<file path="config.mk">
export PLATFORM = asap7
export DESIGN_NAME = dma_seq
export DESIGN_NICKNAME = d
export VERILOG_FILES = /design/src/rtl/dma_pkg.sv /design/src/rtl/dma_addr_ctr.sv /design/src/rtl/dma_seq.sv
export SDC_FILE = /design/constraint.sdc
export NUM_CORES = 1
export LEC_CHECK = 0
export BUFFER_PORTS_ARGS = -buffer_cell BUFx4_ASAP7_75t_R
export CORE_MARGIN = 3
export CORE_UTILIZATION = 62
export CORNER = TC
export DETAILED_ROUTE_END_ITERATION = 8
export PLACE_DENSITY_LB_ADDON = 0.1
export SETUP_SLACK_MARGIN = 5.0
export SYNTH_ARGS = -nofsm -noshare
export SYNTH_HDL_FRONTEND = slang
export SYNTH_HIERARCHICAL = 1
export SYNTH_MINIMUM_KEEP_SIZE = 0
export SYNTH_SLANG_ARGS = --single-unit
export TNS_END_PERCENT = 30
</file>
<file path="constraint.sdc">
# times in ps, capacitances in fF
create_clock -name C8M -period 1350 [get_ports C8M]
set_input_delay 202.5 -clock C8M [delete_from_list [all_inputs] [get_ports C8M]]
set_output_delay 202.5 -clock C8M [all_outputs]
set_load 5 [all_outputs]
</file>
<file path="src/rtl/dma_pkg.sv">
// Shared encodings for the REU DMA sequencer: transfer modes, FSM states, per-edge actions.
// Pure declarations; no latency, no backpressure.
package dma_pkg;

    typedef enum logic [1:0] {
        MODE_STASH  = 2'b00,
        MODE_FETCH  = 2'b01,
        MODE_SWAP   = 2'b10,
        MODE_VERIFY = 2'b11
    } mode_t;

    typedef enum logic [2:0] {
        ST_IDLE,
        ST_GRANT,
        ST_XFER,
        ST_SWAPW,
        ST_TAIL,
        ST_FINISH
    } state_t;

    typedef enum logic [2:0] {
        ACT_NONE,
        ACT_GRANT,
        ACT_BYTE,
        ACT_SWAPW,
        ACT_TAIL,
        ACT_FINISH,
        ACT_FAIL,
        ACT_IDLE
    } act_t;

    localparam logic [16:0] LEN_MAX = 17'h10000;

    // A programmed length of zero stands for a full 64 KiB transfer.
    function automatic logic [16:0] len_load(input logic [15:0] base);
        return (base == 16'h0000) ? LEN_MAX : {1'b0, base};
    endfunction

endpackage

</file>
<file path="src/rtl/dma_addr_ctr.sv">
// Loadable wrapping up-counter for DMA addresses; load wins over increment, hold freezes it.
// Latency: one clock from load/inc to q; no backpressure.
module dma_addr_ctr #(
    parameter int W = 16
) (
    input  logic         clk,
    input  logic         rst,
    input  logic         load,
    input  logic [W-1:0] load_val,
    input  logic         inc,
    input  logic         hold,
    output logic [W-1:0] q
);

    always_ff @(posedge clk) begin
        if (rst) begin
            q <= '0;
        end else if (load) begin
            q <= load_val;
        end else if (inc && !hold) begin
            q <= q + W'(1);
        end
    end

endmodule

</file>
<file path="src/rtl/dma_seq.sv">
// REU DMA sequencer: one byte per PHI2 cycle (two for swap); all outputs but DONE move on PHI2Fall edges.
// Latency: GO -> DMAREQ at next PHI2Fall, first byte one PHI2 cycle later; BA low inserts stall cycles.
module dma_seq
    import dma_pkg::*;
(
    input  logic        C8M,
    input  logic        RESET,
    input  logic        PHI2Fall,
    input  logic        GO,
    input  logic [1:0]  MODE,
    input  logic [15:0] C64Base,
    input  logic [23:0] REUBase,
    input  logic [15:0] LenBase,
    input  logic        FixC64,
    input  logic        FixREU,
    input  logic        AutoLoad,
    input  logic        BA,
    input  logic        CMPEQ,
    output logic        RDCMD,
    output logic        WRCMD,
    output logic [23:0] A,
    output logic [15:0] CA,
    output logic        CRW,
    output logic        CBUSEN,
    output logic        DMAREQ,
    output logic        BUSY,
    output logic        DONE,
    output logic        VERR,
    output logic [15:0] CurC64,
    output logic [23:0] CurREU,
    output logic [15:0] CurLen
);

    state_t      state;
    mode_t       xmode;
    act_t        act;
    logic        stall;
    logic        armed;
    logic [16:0] len;
    logic        wpend;
    logic [23:0] waddr;
    logic        ld_cnt;
    logic        inc_cnt;

    // len is decremented when a byte starts, so zero here means the byte just closing was the last.
    always_comb begin
        act = ACT_NONE;
        case (state)
            ST_IDLE:   if (armed) act = ACT_GRANT;
            ST_GRANT:  act = ACT_BYTE;
            ST_XFER: begin
                if (stall)                                 act = ACT_BYTE;
                else if (xmode == MODE_SWAP)               act = ACT_SWAPW;
                else if (xmode == MODE_VERIFY && !CMPEQ)   act = ACT_FAIL;
                else if (len == 17'd0)                     act = (xmode == MODE_STASH) ? ACT_TAIL : ACT_FINISH;
                else                                       act = ACT_BYTE;
            end
            ST_SWAPW: begin
                if (stall)             act = ACT_SWAPW;
                else if (len == 17'd0) act = ACT_FINISH;
                else                   act = ACT_BYTE;
            end
            ST_TAIL:   act = ACT_FINISH;
            ST_FINISH: act = ACT_IDLE;
            default:   act = ACT_NONE;
        endcase
    end

    assign ld_cnt  = PHI2Fall && ((act == ACT_GRANT) ||
                                  (((act == ACT_FINISH) || (act == ACT_FAIL)) && AutoLoad));
    assign inc_cnt = PHI2Fall && (act == ACT_BYTE) && BA;
    assign CurLen  = len[15:0];

    dma_addr_ctr #(.W(16)) u_c64_ctr (
        .clk      (C8M),
        .rst      (RESET),
        .load     (ld_cnt),
        .load_val (C64Base),
        .inc      (inc_cnt),
        .hold     (FixC64),
        .q        (CurC64)
    );

    dma_addr_ctr #(.W(24)) u_reu_ctr (
        .clk      (C8M),
        .rst      (RESET),
        .load     (ld_cnt),
        .load_val (REUBase),
        .inc      (inc_cnt),
        .hold     (FixREU),
        .q        (CurREU)
    );

    always_ff @(posedge C8M) begin
        if (RESET) begin
            state  <= ST_IDLE;
            xmode  <= MODE_STASH;
            stall  <= 1'b0;
            armed  <= 1'b0;
            len    <= '0;
            wpend  <= 1'b0;
            waddr  <= '0;
            RDCMD  <= 1'b0;
            WRCMD  <= 1'b0;
            A      <= '0;
            CA     <= '0;
            CRW    <= 1'b1;
            CBUSEN <= 1'b0;
            DMAREQ <= 1'b0;
            BUSY   <= 1'b0;
            DONE   <= 1'b0;
            VERR   <= 1'b0;
        end else begin
            DONE <= 1'b0;
            // GO is remembered until the next PHI2 boundary so every visible change stays phase-aligned.
            if (GO && (state == ST_IDLE) && !armed) armed <= 1'b1;
            if (PHI2Fall) begin
                case (act)
                    ACT_GRANT: begin
                        state  <= ST_GRANT;
                        armed  <= 1'b0;
                        xmode  <= mode_t'(MODE);
                        len    <= len_load(LenBase);
                        VERR   <= 1'b0;
                        DMAREQ <= 1'b1;
                        BUSY   <= 1'b1;
                    end
                    ACT_BYTE: begin
                        state <= ST_XFER;
                        stall <= !BA;
                        if (!BA) begin
                            // VIC owns the bus: only a deferred stash write may still go to SDRAM.
                            CBUSEN <= 1'b0;
                            RDCMD  <= 1'b0;
                            CRW    <= 1'b1;
                            WRCMD  <= wpend;
                            if (wpend) A <= waddr;
                            wpend  <= 1'b0;
                        end else begin
                            CA     <= CurC64;
                            len    <= len - 17'd1;
                            CBUSEN <= 1'b1;
                            case (xmode)
                                MODE_STASH: begin
                                    RDCMD <= 1'b0;
                                    CRW   <= 1'b1;
                                    WRCMD <= wpend;
                                    if (wpend) A <= waddr;
                                    waddr <= CurREU;
                                    wpend <= 1'b1;
                                end
                                MODE_FETCH: begin
                                    RDCMD <= 1'b1;
                                    WRCMD <= 1'b0;
                                    CRW   <= 1'b0;
                                    A     <= CurREU;
                                end
                                default: begin
                                    RDCMD <= 1'b1;
                                    WRCMD <= 1'b0;
                                    CRW   <= 1'b1;
                                    A     <= CurREU;
                                end
                            endcase
                        end
                    end
                    ACT_SWAPW: begin
                        state  <= ST_SWAPW;
                        stall  <= !BA;
                        RDCMD  <= 1'b0;
                        WRCMD  <= BA;
                        CRW    <= !BA;
                        CBUSEN <= BA;
                    end
                    ACT_TAIL: begin
                        state  <= ST_TAIL;
                        CBUSEN <= 1'b0;
                        RDCMD  <= 1'b0;
                        WRCMD  <= 1'b1;
                        CRW    <= 1'b1;
                        A      <= waddr;
                        wpend  <= 1'b0;
                    end
                    ACT_FINISH, ACT_FAIL: begin
                        state  <= ST_FINISH;
                        stall  <= 1'b0;
                        wpend  <= 1'b0;
                        DMAREQ <= 1'b0;
                        CBUSEN <= 1'b0;
                        RDCMD  <= 1'b0;
                        WRCMD  <= 1'b0;
                        CRW    <= 1'b1;
                        DONE   <= 1'b1;
                        if (act == ACT_FAIL) VERR <= 1'b1;
                        if (AutoLoad) len <= len_load(LenBase);
                    end
                    ACT_IDLE: begin
                        state <= ST_IDLE;
                        BUSY  <= 1'b0;
                    end
                    default: ;
                endcase
            end
        end
    end

endmodule

</file>
## Yosys cells after proc, flatten, opt, wreduce, memory -nomap -nowiden

Cells that the tools add are included.

| word-level totals | value |
|---|---|
| output and inout bits | 104 |
| RAM bits | 0 |
| memory bits (read-only) | 0 |
| bits in registers | 137 |
| memories kept | 0 |
| latch bits | 0 |
| logic and storage cells | 138 |

| operators by class | value |
|---|---|
| mux-type cells | 45 |
| equality and inequality tests | 19 |
| $lt $le $gt $ge | 0 |
| reductions and logical operators | 51 |
| divide/modulo/power cells | 0 |
| bitwise operators | 1 |
| add/sub/neg operators | 3 |
| multipliers | 0 |
| shift-type cells | 0 |

Operators with widths:

| operator | count |
|---|---|
| $mux W24 | 5 |
| $mux W17 | 3 |
| $pmux W17 S3 | 1 |
| $pmux W24 S2 | 1 |
| $pmux W3 S6 | 2 |
| $mux W16 | 2 |
| $add A24 B1 Y24 const B | 1 |
| $eq A3 B3 Y1 const B | 6 |
| $mux W3 | 6 |
| $reduce_and A2 Y1 | 9 |
| $logic_not A17 Y1 | 1 |
| $sub A17 B1 Y17 const B | 1 |
| $add A16 B1 Y16 const B | 1 |
| $logic_not A16 Y1 | 1 |
| $mux W1 | 16 |
| $reduce_bool A2 Y1 | 8 |
| $eq A3 B2 Y1 const B | 4 |
| $pmux W1 S2 | 6 |
| $logic_and A1 B1 Y1 | 9 |
| $reduce_and A3 Y1 | 3 |
| $reduce_and A4 Y1 | 2 |
| $eq A3 B1 Y1 const B | 2 |
| $ne A2 B2 Y1 const B | 3 |
| $pmux W1 S3 | 2 |
| other kinds (15) | 24 |

## Longest topological paths before layout

Gate-level depths: netlist (run 1).

| logic depth | value |
|---|---|
| depth after elaboration | 13 |
| mapped depth | 16 |
| depth with buffers taken out | 12 |

## Hierarchy

Netlist (run 1), hierarchy kept.

Modules (own cells, without submodules):

| module | area an instance (µm²) | instances | sequential area each (µm²) | cells an instance |
|---|---|---|---|---|
| dma_seq | 81.444 | 1 | 28.285 | 648 |
| dma_addr_ctr at u_reu_ctr | 22.512 | 1 | 6.998 | 186 |
| dma_addr_ctr at u_c64_ctr | 16.359 | 1 | 4.666 | 142 |

## Least setup slack after synthesis (run 1)

OpenSTA, ideal clock, no wires.

| timing path | value |
|---|---|
| path type | in2reg |
| start point | input port CMPEQ |
| end point | register u_c64_ctr.q[14] |
| data required time | 1328.6 ps |
| setup slack | 742.3 ps |
| arrival | 586.3 ps |
| path buffers | 4 |
| library setup time | 21.4 ps |
| stages | 13 |
| cells stage by stage | OR3x1 > AO21x1 > AO221x1 > BUFx6f > OR3x1 > INVx2 > BUFx2 > BUFx2 > INVx2 > BUFx2 > OR4x1 > OR4x1 > NAND3x1 |

| between the ends | value |
|---|---|
| elaborated cells between the ends (all ways) | 19 |
| classes of those cells | 4 x eq/ne; 5 x mux; 10 x reduce/logical |

RTL lines:

| element | RTL line | RTL |
|---|---|---|
| start: declaration | dma_seq.sv:18 | `input logic CMPEQ,` |
| $logic_not A1 Y1 | dma_seq.sv:54 | `else if (xmode == MODE_VERIFY && !CMPEQ) act = ACT_FAIL;` |
| $logic_and A1 B1 Y1 | dma_seq.sv:54 |  |
| $mux W3 | dma_seq.sv:54 |  |
| $mux W3 | dma_seq.sv:53 | `else if (xmode == MODE_SWAP) act = ACT_SWAPW;` |
| $mux W3 | dma_seq.sv:52 | `if (stall) act = ACT_BYTE;` |
| $pmux W3 S6 | dma_seq.sv:48 | `case (state)` |
| $eq A3 B2 Y1 | dma_seq.sv:71 | `assign inc_cnt = PHI2Fall && (act == ACT_BYTE) && BA;` |
| $logic_and A1 B1 Y1 (2 in a row) | dma_seq.sv:71 |  |
| via inc_cnt | dma_seq.sv:43 | `logic inc_cnt;` |
| $logic_and A1 B1 Y1 | dma_addr_ctr.sv:20 | `end else if (inc && !hold) begin` |
| $reduce_bool A2 Y1 (no source line) | n/a |  |
| end signal: assignment | dma_addr_ctr.sv:19 | `q <= load_val;` |
| end signal: assignment | dma_addr_ctr.sv:21 | `q <= q + W'(1);` |
| end: declaration | dma_addr_ctr.sv:12 | `output logic [W-1:0] q` |

The timed path passes the listed nets, and every way through them passes these cells.
A chain may end at the register's enable or synchronous reset.

## Final worst setup path (run 1)

| timing path | value |
|---|---|
| start point | input port CMPEQ |
| end point | register u_reu_ctr.q[16] |

| between the ends | value |
|---|---|
| cells in the longest elaborated chain, start to end | 12 |
| elaborated cells between the ends (all ways) | 19 |
| classes of those cells | 4 x eq/ne; 5 x mux; 10 x reduce/logical |

Ends and longest elaborated chain:

| element | RTL line | RTL |
|---|---|---|
| $logic_not A1 Y1 (*) | dma_seq.sv:54 |  |
| $logic_and A1 B1 Y1 (*) | dma_seq.sv:54 |  |
| $mux W3 (*) | dma_seq.sv:54 |  |
| $mux W3 (*) | dma_seq.sv:53 |  |
| $mux W3 (*) | dma_seq.sv:52 |  |
| $pmux W3 S6 (*) | dma_seq.sv:48 |  |
| $eq A3 B3 Y1 | dma_seq.sv:70 | `(((act == ACT_FINISH) \|\| (act == ACT_FAIL)) && AutoLoad));` |
| $logic_or A1 B1 Y1 | dma_seq.sv:70 |  |
| $logic_and A1 B1 Y1 | dma_seq.sv:70 |  |
| $logic_or A1 B1 Y1 (*) | dma_seq.sv:69 | `assign ld_cnt = PHI2Fall && ((act == ACT_GRANT) \|\|` |
| $logic_and A1 B1 Y1 (*) | dma_seq.sv:69 |  |
| via ld_cnt | dma_seq.sv:42 | `logic ld_cnt;` |
| $mux W24 or $reduce_bool A2 Y1 (tied branches) | n/a |  |
| end signal: assignment | dma_addr_ctr.sv:19 |  |
| end signal: assignment | dma_addr_ctr.sv:21 |  |
| end: declaration | dma_addr_ctr.sv:12 |  |

Mark *: on every way through the listed nets, which the timed path passes. The rest lies on a longest branch.

==> results of run 1 <==
synthesized netlist by cell type, drive strengths merged, types with 6 or more instances:
cell type,n
INV,153
DFFHQN,137
BUF,79
OA211,70
OR2,65
AO21,62
NAND2,50
OA21,41
AND3,32
OR3,30
AOI221,29
OR4,29
AND2,27
AND4,25
AOI21,23
XNOR2,18
NOR2,16
AO32,14
OR5,13
OAI22,12
AND5,11
AO22,9
OAI21,6
registers in the layout, indices dropped and copies added (netlist names):
name and flops:
A 24, u_reu_ctr/q 24, waddr 24, len 17
CA 16, u_c64_ctr/q 16, state 3, xmode 2
BUSY 1, CBUSEN 1, CRW 1, DMAREQ 1
DONE 1, RDCMD 1, VERR 1, WRCMD 1
armed 1, stall 1, wpend 1
report_power, final:
| group | total (uW) | switching, uW | internal [uW] |
|---|---|---|---|
| logic | 187 | 105 | 81.8 |
| registers | 158 | 13.5 | 144 |
| clock network | 132 | 49.9 | 82.4 |
| total | 477 | 169 | 308 |
area by class of cell:
cell class / count / area (sq um) / share of cell area (%)
multi-input combinational: 607 / 67.4 / 48.0
sequential: 137 / 39.9 / 28.4
timing repair buffer: 175 / 17.8 / 12.7
inverter: 153 / 6.72 / 4.79
clock buffer: 24 / 5.18 / 3.68
tap: 100 / 2.92 / 2.08
clock inverter: 6 / 0.539 / 0.384
cell usage in the layout, fill, tap and decap left out, types with 4 or more instances in the layout:
| master | Yosys | final |
|---|---|---|
| OAI21x1 | 6 | 6 |
| AND2x2 | 27 | 27 |
| AO22x1 | 8 | 8 |
| AND5x1 | 8 | 8 |
| AO221x1 | 4 | 4 |
| AOI211x1 | 4 | 4 |
| OR2x2 | 65 | 65 |
| OAI22x1 | 12 | 12 |
| XNOR2x2 | 15 | 15 |
| AOI221x1 | 29 | 29 |
| NOR2x1 | 15 | 15 |
| AO32x1 | 14 | 14 |
| DFFHQNx1 | 137 | 137 |
| OA21x2 | 41 | 41 |
| OR5x1 | 13 | 13 |
| AO21x1 | 61 | 60 |
| AND4x1 | 25 | 25 |
| OR4x1 | 26 | 26 |
| AOI21x1 | 23 | 23 |
| OR3x1 | 29 | 29 |
| INVx1 | 151 | 151 |
| BUFx3 | 11 | 5 |
| NAND2x1 | 48 | 48 |
| BUFx10 | 0 | 20 |
| OA211x2 | 70 | 70 |
| BUFx4 | 0 | 171 |
| AND3x1 | 32 | 32 |
routing by layer:
metal,GRT usage [%],up-vias,share of wire (%)
M6,0,0,0
M3,17.4,789,46
M2,19.2,5044,34
M7,0,-,0
M4,5.12,122,16
M1,-,3673,-
M5,2.26,0,3.9
metrics by stage:
| stage | total power (uW) | util (%) |
|---|---|---|
| finish | 477 | 75.0 |
| global route | 490 | 75.0 |
| CTS | 478 | 75.0 |
| detailed placement | 348 | 71.9 |
| global placement | 347 | 71.9 |
| floorplan | 316 | - |
cells by family (layout without fill, tap and decap cells):
group                     Yosys count  count (layout)  synth area share, %
buffers and inverters             232             358                 10.8
DFF                               137             137                 33.2
and+or+nand+nor                   302             302                 24.1
AOI/OAI and AO/OA                 287             287                 29.5
xor gates and xnor gates           18              18                 2.44
worst paths after layout:
path	endpoint	slack, ps	cells after the start
hold / removal	DMAREQ$_SDFFE_PP0P_	61	1
setup / recovery	u_reu_ctr/q[16]$_SDFFE_PP0P_	676	14
hold reg to reg	DMAREQ$_SDFFE_PP0P_	61	1
setup reg to reg	u_reu_ctr/q[20]$_SDFFE_PP0P_	692	13
==> results.md, run 1 <==
* Status: finished clean
* RSZ-0062 raised after global routing: false
* Warnings, synthesis at 34
* Max_cap viols at 0
* Die H at 19.9 microns
* Post-CTS setup repair buffer count at 0
* CTS Hold Bufs at 0
* DP Worst Slack at 615 ps
* Drt drc at 0
* Pwr dens at 3400 nW/um^2
* CTS buffer count at 17
* Flop and latch count out of synthesis at 137
* Clock Skews at 8.70 ps
* Worst Tran Pin Value at 214 ps
* Final instance area at 140 sq um
* Vias/cell at 8.01
* Ys flop type: DFFHQNx1
* Area contributors post-synth: DFFHQNx1, OA211x2, INVx1
* Mapped cell area at 120 sq um
* Fin Hold WS at 60.9 ps
* Min-Delay Path Class: register to register
* Htree depth at 4
* Nets@finish at 1158
* Yosys top cell by area: DFFHQNx1
* CP Max Fanout at 55
* Iteration-0 DRC count of the detailed router at 275
* Net count after synthesis at 1043
* Crit end category: register
* Worst setup slack after layout at 676 ps
* Final Slew Violations at 0
* DP Cell Count at 1172
* M3 Wirelength at 1.41 mm
* Effective utilization at floorplan at 64.2%
* Reg2reg start: state[1]$_SDFFE_PP0P_
* IO Count at 171
* Arr. time, crit path at 746 ps
* Hold Path Origin: DMAREQ$_SDFFE_PP0P_
* Critical path origin: CMPEQ
* TritonRoute pass-1 iters at 4
* Post-Route Setup TNS at 0 ps
* Crit path max-delay family: compound AO/OA/AOI/OAI gates
* Critical Path Max Stage Delay at 77 ps
* CP startpoint kind: input pin
* Clk sinks at 137
* # rows at 50
* Fin crit period at 674 ps
* DIE WIDTH at 19.9 microns
* CP Data Required Time at 1422 ps
* CP Class: input pin to register
* GRT Resource Usage Total at 9.02%
* Synth unique cells at 45
* Largest net degree at the start of global routing at 56
* # setup viols final at 0
* CTS root buf: BUFx4
* Final-report hold violation count at 0
* Reg clk slew, reported paths at 15 ps
* Sequential share of the synthesized area at 33.2%
* Per-cell routed wire length at 2.55 microns
* Total wire length at 3.06 mm
* Worst skew pair latency at 87 ps
* Die ar. at 397 sq um
* Number of fill cells at 1004
* Total congestion overflow at 0
* Placer Congestion at 0.575
* # diodes at 0
* Worst IR Drop VDD at 1.35 mV
* Antenna-violating nets left at 0
* Post-Syn Area per Cell at 0.123 sq um
* Dpl cell area at 135 sq um
* M4 Routed Length at 486 microns
* Post-DP HPWL at 2.27 mm
* Slew margin rel. at 33.0%
* Asr flop ratio synth at 0%
* Layout area overhead at 16.7%
* CP max-delay cell: INVx1
* WL M2 at 1.04 mm
* Vias in the first global route at 8543
* TritonCTS clock tree: built
* Worst path cell trace: BUFx4 > OR3x1 > AO21x1 > AOI221x1 > BUFx3 > OA211x2 > AND2x2 > AO21x2 > BUFx3 > INVx1 > OA211x2 > AOI21x1 > OA21x2 > AOI211x1
* Post-CTS resize count at 0
* # port buffers at 170
* Routed via count at 9628
* Layout cell share with drive strength beyond 1 at 40.8%
* First-pass GRT wire length at 4.61 mm
* Synth Instances at 976
* Non-filler cells in the finished layout at 1202
* Leakage power at 0.148 uW
* Worst Path Buf+Inv at 4
* Core region area at 187 sq um
* Worst-case clock buffer depth at 2
* Fmax at 1480 MHz
* Part of the cycle the worst path needs at 49.9%
* Yosys top cell area share at 33.2%
No activity file was read; power rests on OpenSTA's default activity.
==> run 2, diff against run 1 <==
--- a/config.mk
+++ b/config.mk
@@ -7,7 +7,7 @@
 export LEC_CHECK = 0
 export BUFFER_PORTS_ARGS = -buffer_cell BUFx4_ASAP7_75t_R
 export CORE_MARGIN = 3
-export CORE_UTILIZATION = 62
+export CORE_UTILIZATION = 52
 export CORNER = TC
 export DETAILED_ROUTE_END_ITERATION = 8
 export PLACE_DENSITY_LB_ADDON = 0.1
==> constraint.sdc (replaced) <==
# times in ps, capacitances in fF
create_clock -name C8M -period 600 [get_ports C8M]
set_input_delay 90 -clock C8M [delete_from_list [all_inputs] [get_ports C8M]]
set_output_delay 90 -clock C8M [all_outputs]
set_load 5 [all_outputs]
==> run 2 against run 1 <==
Net effect:
- hold slack worse by 27 ps
- clock skew is 2.4 ps lower
- global-route usage fell by 0.58 points
- clock power is 140% higher
- critical endpoint is now u_c64_ctr/q[13]$_SDFFE_PP0P_
- highest routed layer unchanged
- via count down 0.93%
==> results.md, run 2 (synthesis results as in run 1) <==
* Status: finished clean
* Most frequent cells in the layout: BUFx4, INVx1, DFFHQNx1
* Htree depth at 4
* Worst-case clock buffer depth at 2
* Min-Delay Path Class: input pin to register
* Nets@finish at 1166
* Fmax at 1820 MHz
* Number of fill cells at 1199
* FF-to-FF path depth at 12
* TritonCTS clock tree: built
* Die ar. at 450 sq um
* Post-CTS setup repair buffer count at 0
* Worst Path Buf+Inv at 2
* Hold path cells at 3
* CP startpoint kind: register
* Antenna-violating nets left at 0
* R2R Setup Slk at 50 ps
* Arr. time, crit path at 628 ps
* M4 Routed Length at 488 microns
* Clk sinks at 137
* CTS root buf: BUFx4
* Total wire length at 3.26 mm
* Critical Path Max Stage Delay at 67 ps
* Reg clk slew, reported paths at 18 ps
* CP max-delay cell: DFFHQNx1
* Vias/cell at 7.81
* Crit end category: register
* DIE WIDTH at 21.2 microns
* # setup viols final at 0
* Per-cell routed wire length at 2.67 microns
* Final Slew Violations at 0
* Max_cap viols at 0
* Final-report hold violation count at 0
* Crit path max-delay family: simple AND/OR/NAND/NOR gates
* Post-Route Setup TNS at 0 ps
* GRT Resource Usage Total at 8.44%
* Drt drc at 0
* End of the critical path: u_c64_ctr/q[13]$_SDFFE_PP0P_
* CP Data Required Time at 678 ps
* Critical path origin: len[10]$_SDFFE_PP0P_
* Worst path cell trace: AND4x1 > AND5x1 > OR3x2 > AND2x2 > OA211x2 > AND2x2 > AO21x2 > BUFx6f > INVx1 > OA211x2 > AO21x1 > AO32x1
* CTS Hold Bufs at 0
* Fin crit period at 550 ps
* RSZ-0062 raised after global routing: false
* Worst skew pair latency at 85 ps
* Core region area at 225 sq um
* # port buffers at 170
* Worst IR Drop VDD at 2.86 mV
* IO Count at 171
* Post-DP HPWL at 2.42 mm
* Routed via count at 9538
* Vias in the first global route at 8659
* Worst Tran Pin Value at 216 ps
* Post-CTS resize count at 0
* CP Max Fanout at 54
* CTS buffer count at 17
* Commonest non-fill, non-tap cell in the layout: BUFx4
* TritonRoute pass-1 iters at 4
* Die H at 21.2 microns
* Largest net degree at the start of global routing at 55
* Total congestion overflow at 0
* Slew margin rel. at 32.5%
* Placer Congestion at 0.562
* WL M2 at 1.18 mm
* Clock Skews at 6.28 ps
* Reg2reg start: len[10]$_SDFFE_PP0P_
* Iteration-0 DRC count of the detailed router at 298
* CP Class: register to register
* Critical Path Stages at 12
* First-pass GRT wire length at 4.92 mm
* R2r endpoint: u_c64_ctr/q[13]$_SDFFE_PP0P_
* Worst setup slack after layout at 50.1 ps
* DP Worst Slack at 68.0 ps
* # rows at 55
* Max Used Layer: M5
* Leakage power at 0.150 uW
* M3 Wirelength at 1.46 mm
* # diodes at 0
* Layout area overhead at 18.8%
* Largest regs: A: 24 flops, u_reu_ctr/q: 24 flops, waddr: 24 flops
* Pwr dens at 7670 nW/um^2
* Effective utilization at floorplan at 53.4%
* Part of the cycle the worst path needs at 91.6%
* Layout cell share with drive strength beyond 1 at 41.4%
run 2: changes by cell type in the layout (fill, tap and decap cells not counted), sizes merged:
cell	delta
CKINVDC	+5
BUF	+4
INV	+1
run 2: worst reg2reg max path, delay by kind of cell (launching register included):
kind / cells / stage delay [ps]
compound gates: 5 / 184
simple gates: 5 / 195
flops: 1 / 67
buf+inv: 2 / 97
run 2: worst min path at each step:
stage | startpoint | endpoint | slack, ps
floorplan | DMAREQ$_SDFFE_PP0P_ | DMAREQ$_SDFFE_PP0P_ | 56
global placement | DMAREQ$_SDFFE_PP0P_ | DMAREQ$_SDFFE_PP0P_ | 59
detailed placement | DMAREQ$_SDFFE_PP0P_ | DMAREQ$_SDFFE_PP0P_ | 60
CTS | C64Base[2] | u_c64_ctr/q[2]$_SDFFE_PP0P_ | 32
global route | REUBase[1] | u_reu_ctr/q[1]$_SDFFE_PP0P_ | 29
finish | REUBase[1] | u_reu_ctr/q[1]$_SDFFE_PP0P_ | 34
run 2: cell type report:
| cell class | count | area, sq um | share of cell area, % |
|---|---|---|---|
| inverter | 153 | 6.72 | 4.70 |
| clock buffer | 20 | 4.68 | 3.27 |
| clock inverter | 12 | 2.43 | 1.70 |
| sequential | 137 | 39.9 | 28.0 |
| tap | 110 | 3.21 | 2.24 |
| timing repair buffer | 183 | 18.5 | 13.0 |
| multi-input combinational | 607 | 67.4 | 47.1 |
run 2: power by group:
group	internal (uW)	switching, uW
clock	180	133
combinational	186	243
sequential	324	30.2
run 2: layer usage:
metal  track usage [%]  vias up
M5                2.40        0
M6                   0        0
M4                5.28      114
M2                18.2     5025
M1                   -     3691
M3                15.5      708
M7                   0        -
run 2: metrics by stage:
step / utilization [%] / std cells / cell area [sq um] / power [uW] / hold slack, ps
after floorplan: - / 976 / 120 / 710 / 56.4
after global routing: 63.4 / 1222 / 143 / 1130 / 29.1
after detailed placement: 60.3 / 1190 / 136 / 790 / 59.6
final: 63.4 / 1222 / 143 / 1100 / 33.8
after CTS: 63.4 / 1222 / 143 / 1100 / 32.1
after global placement: 60.3 / 1190 / 136 / 791 / 59.3
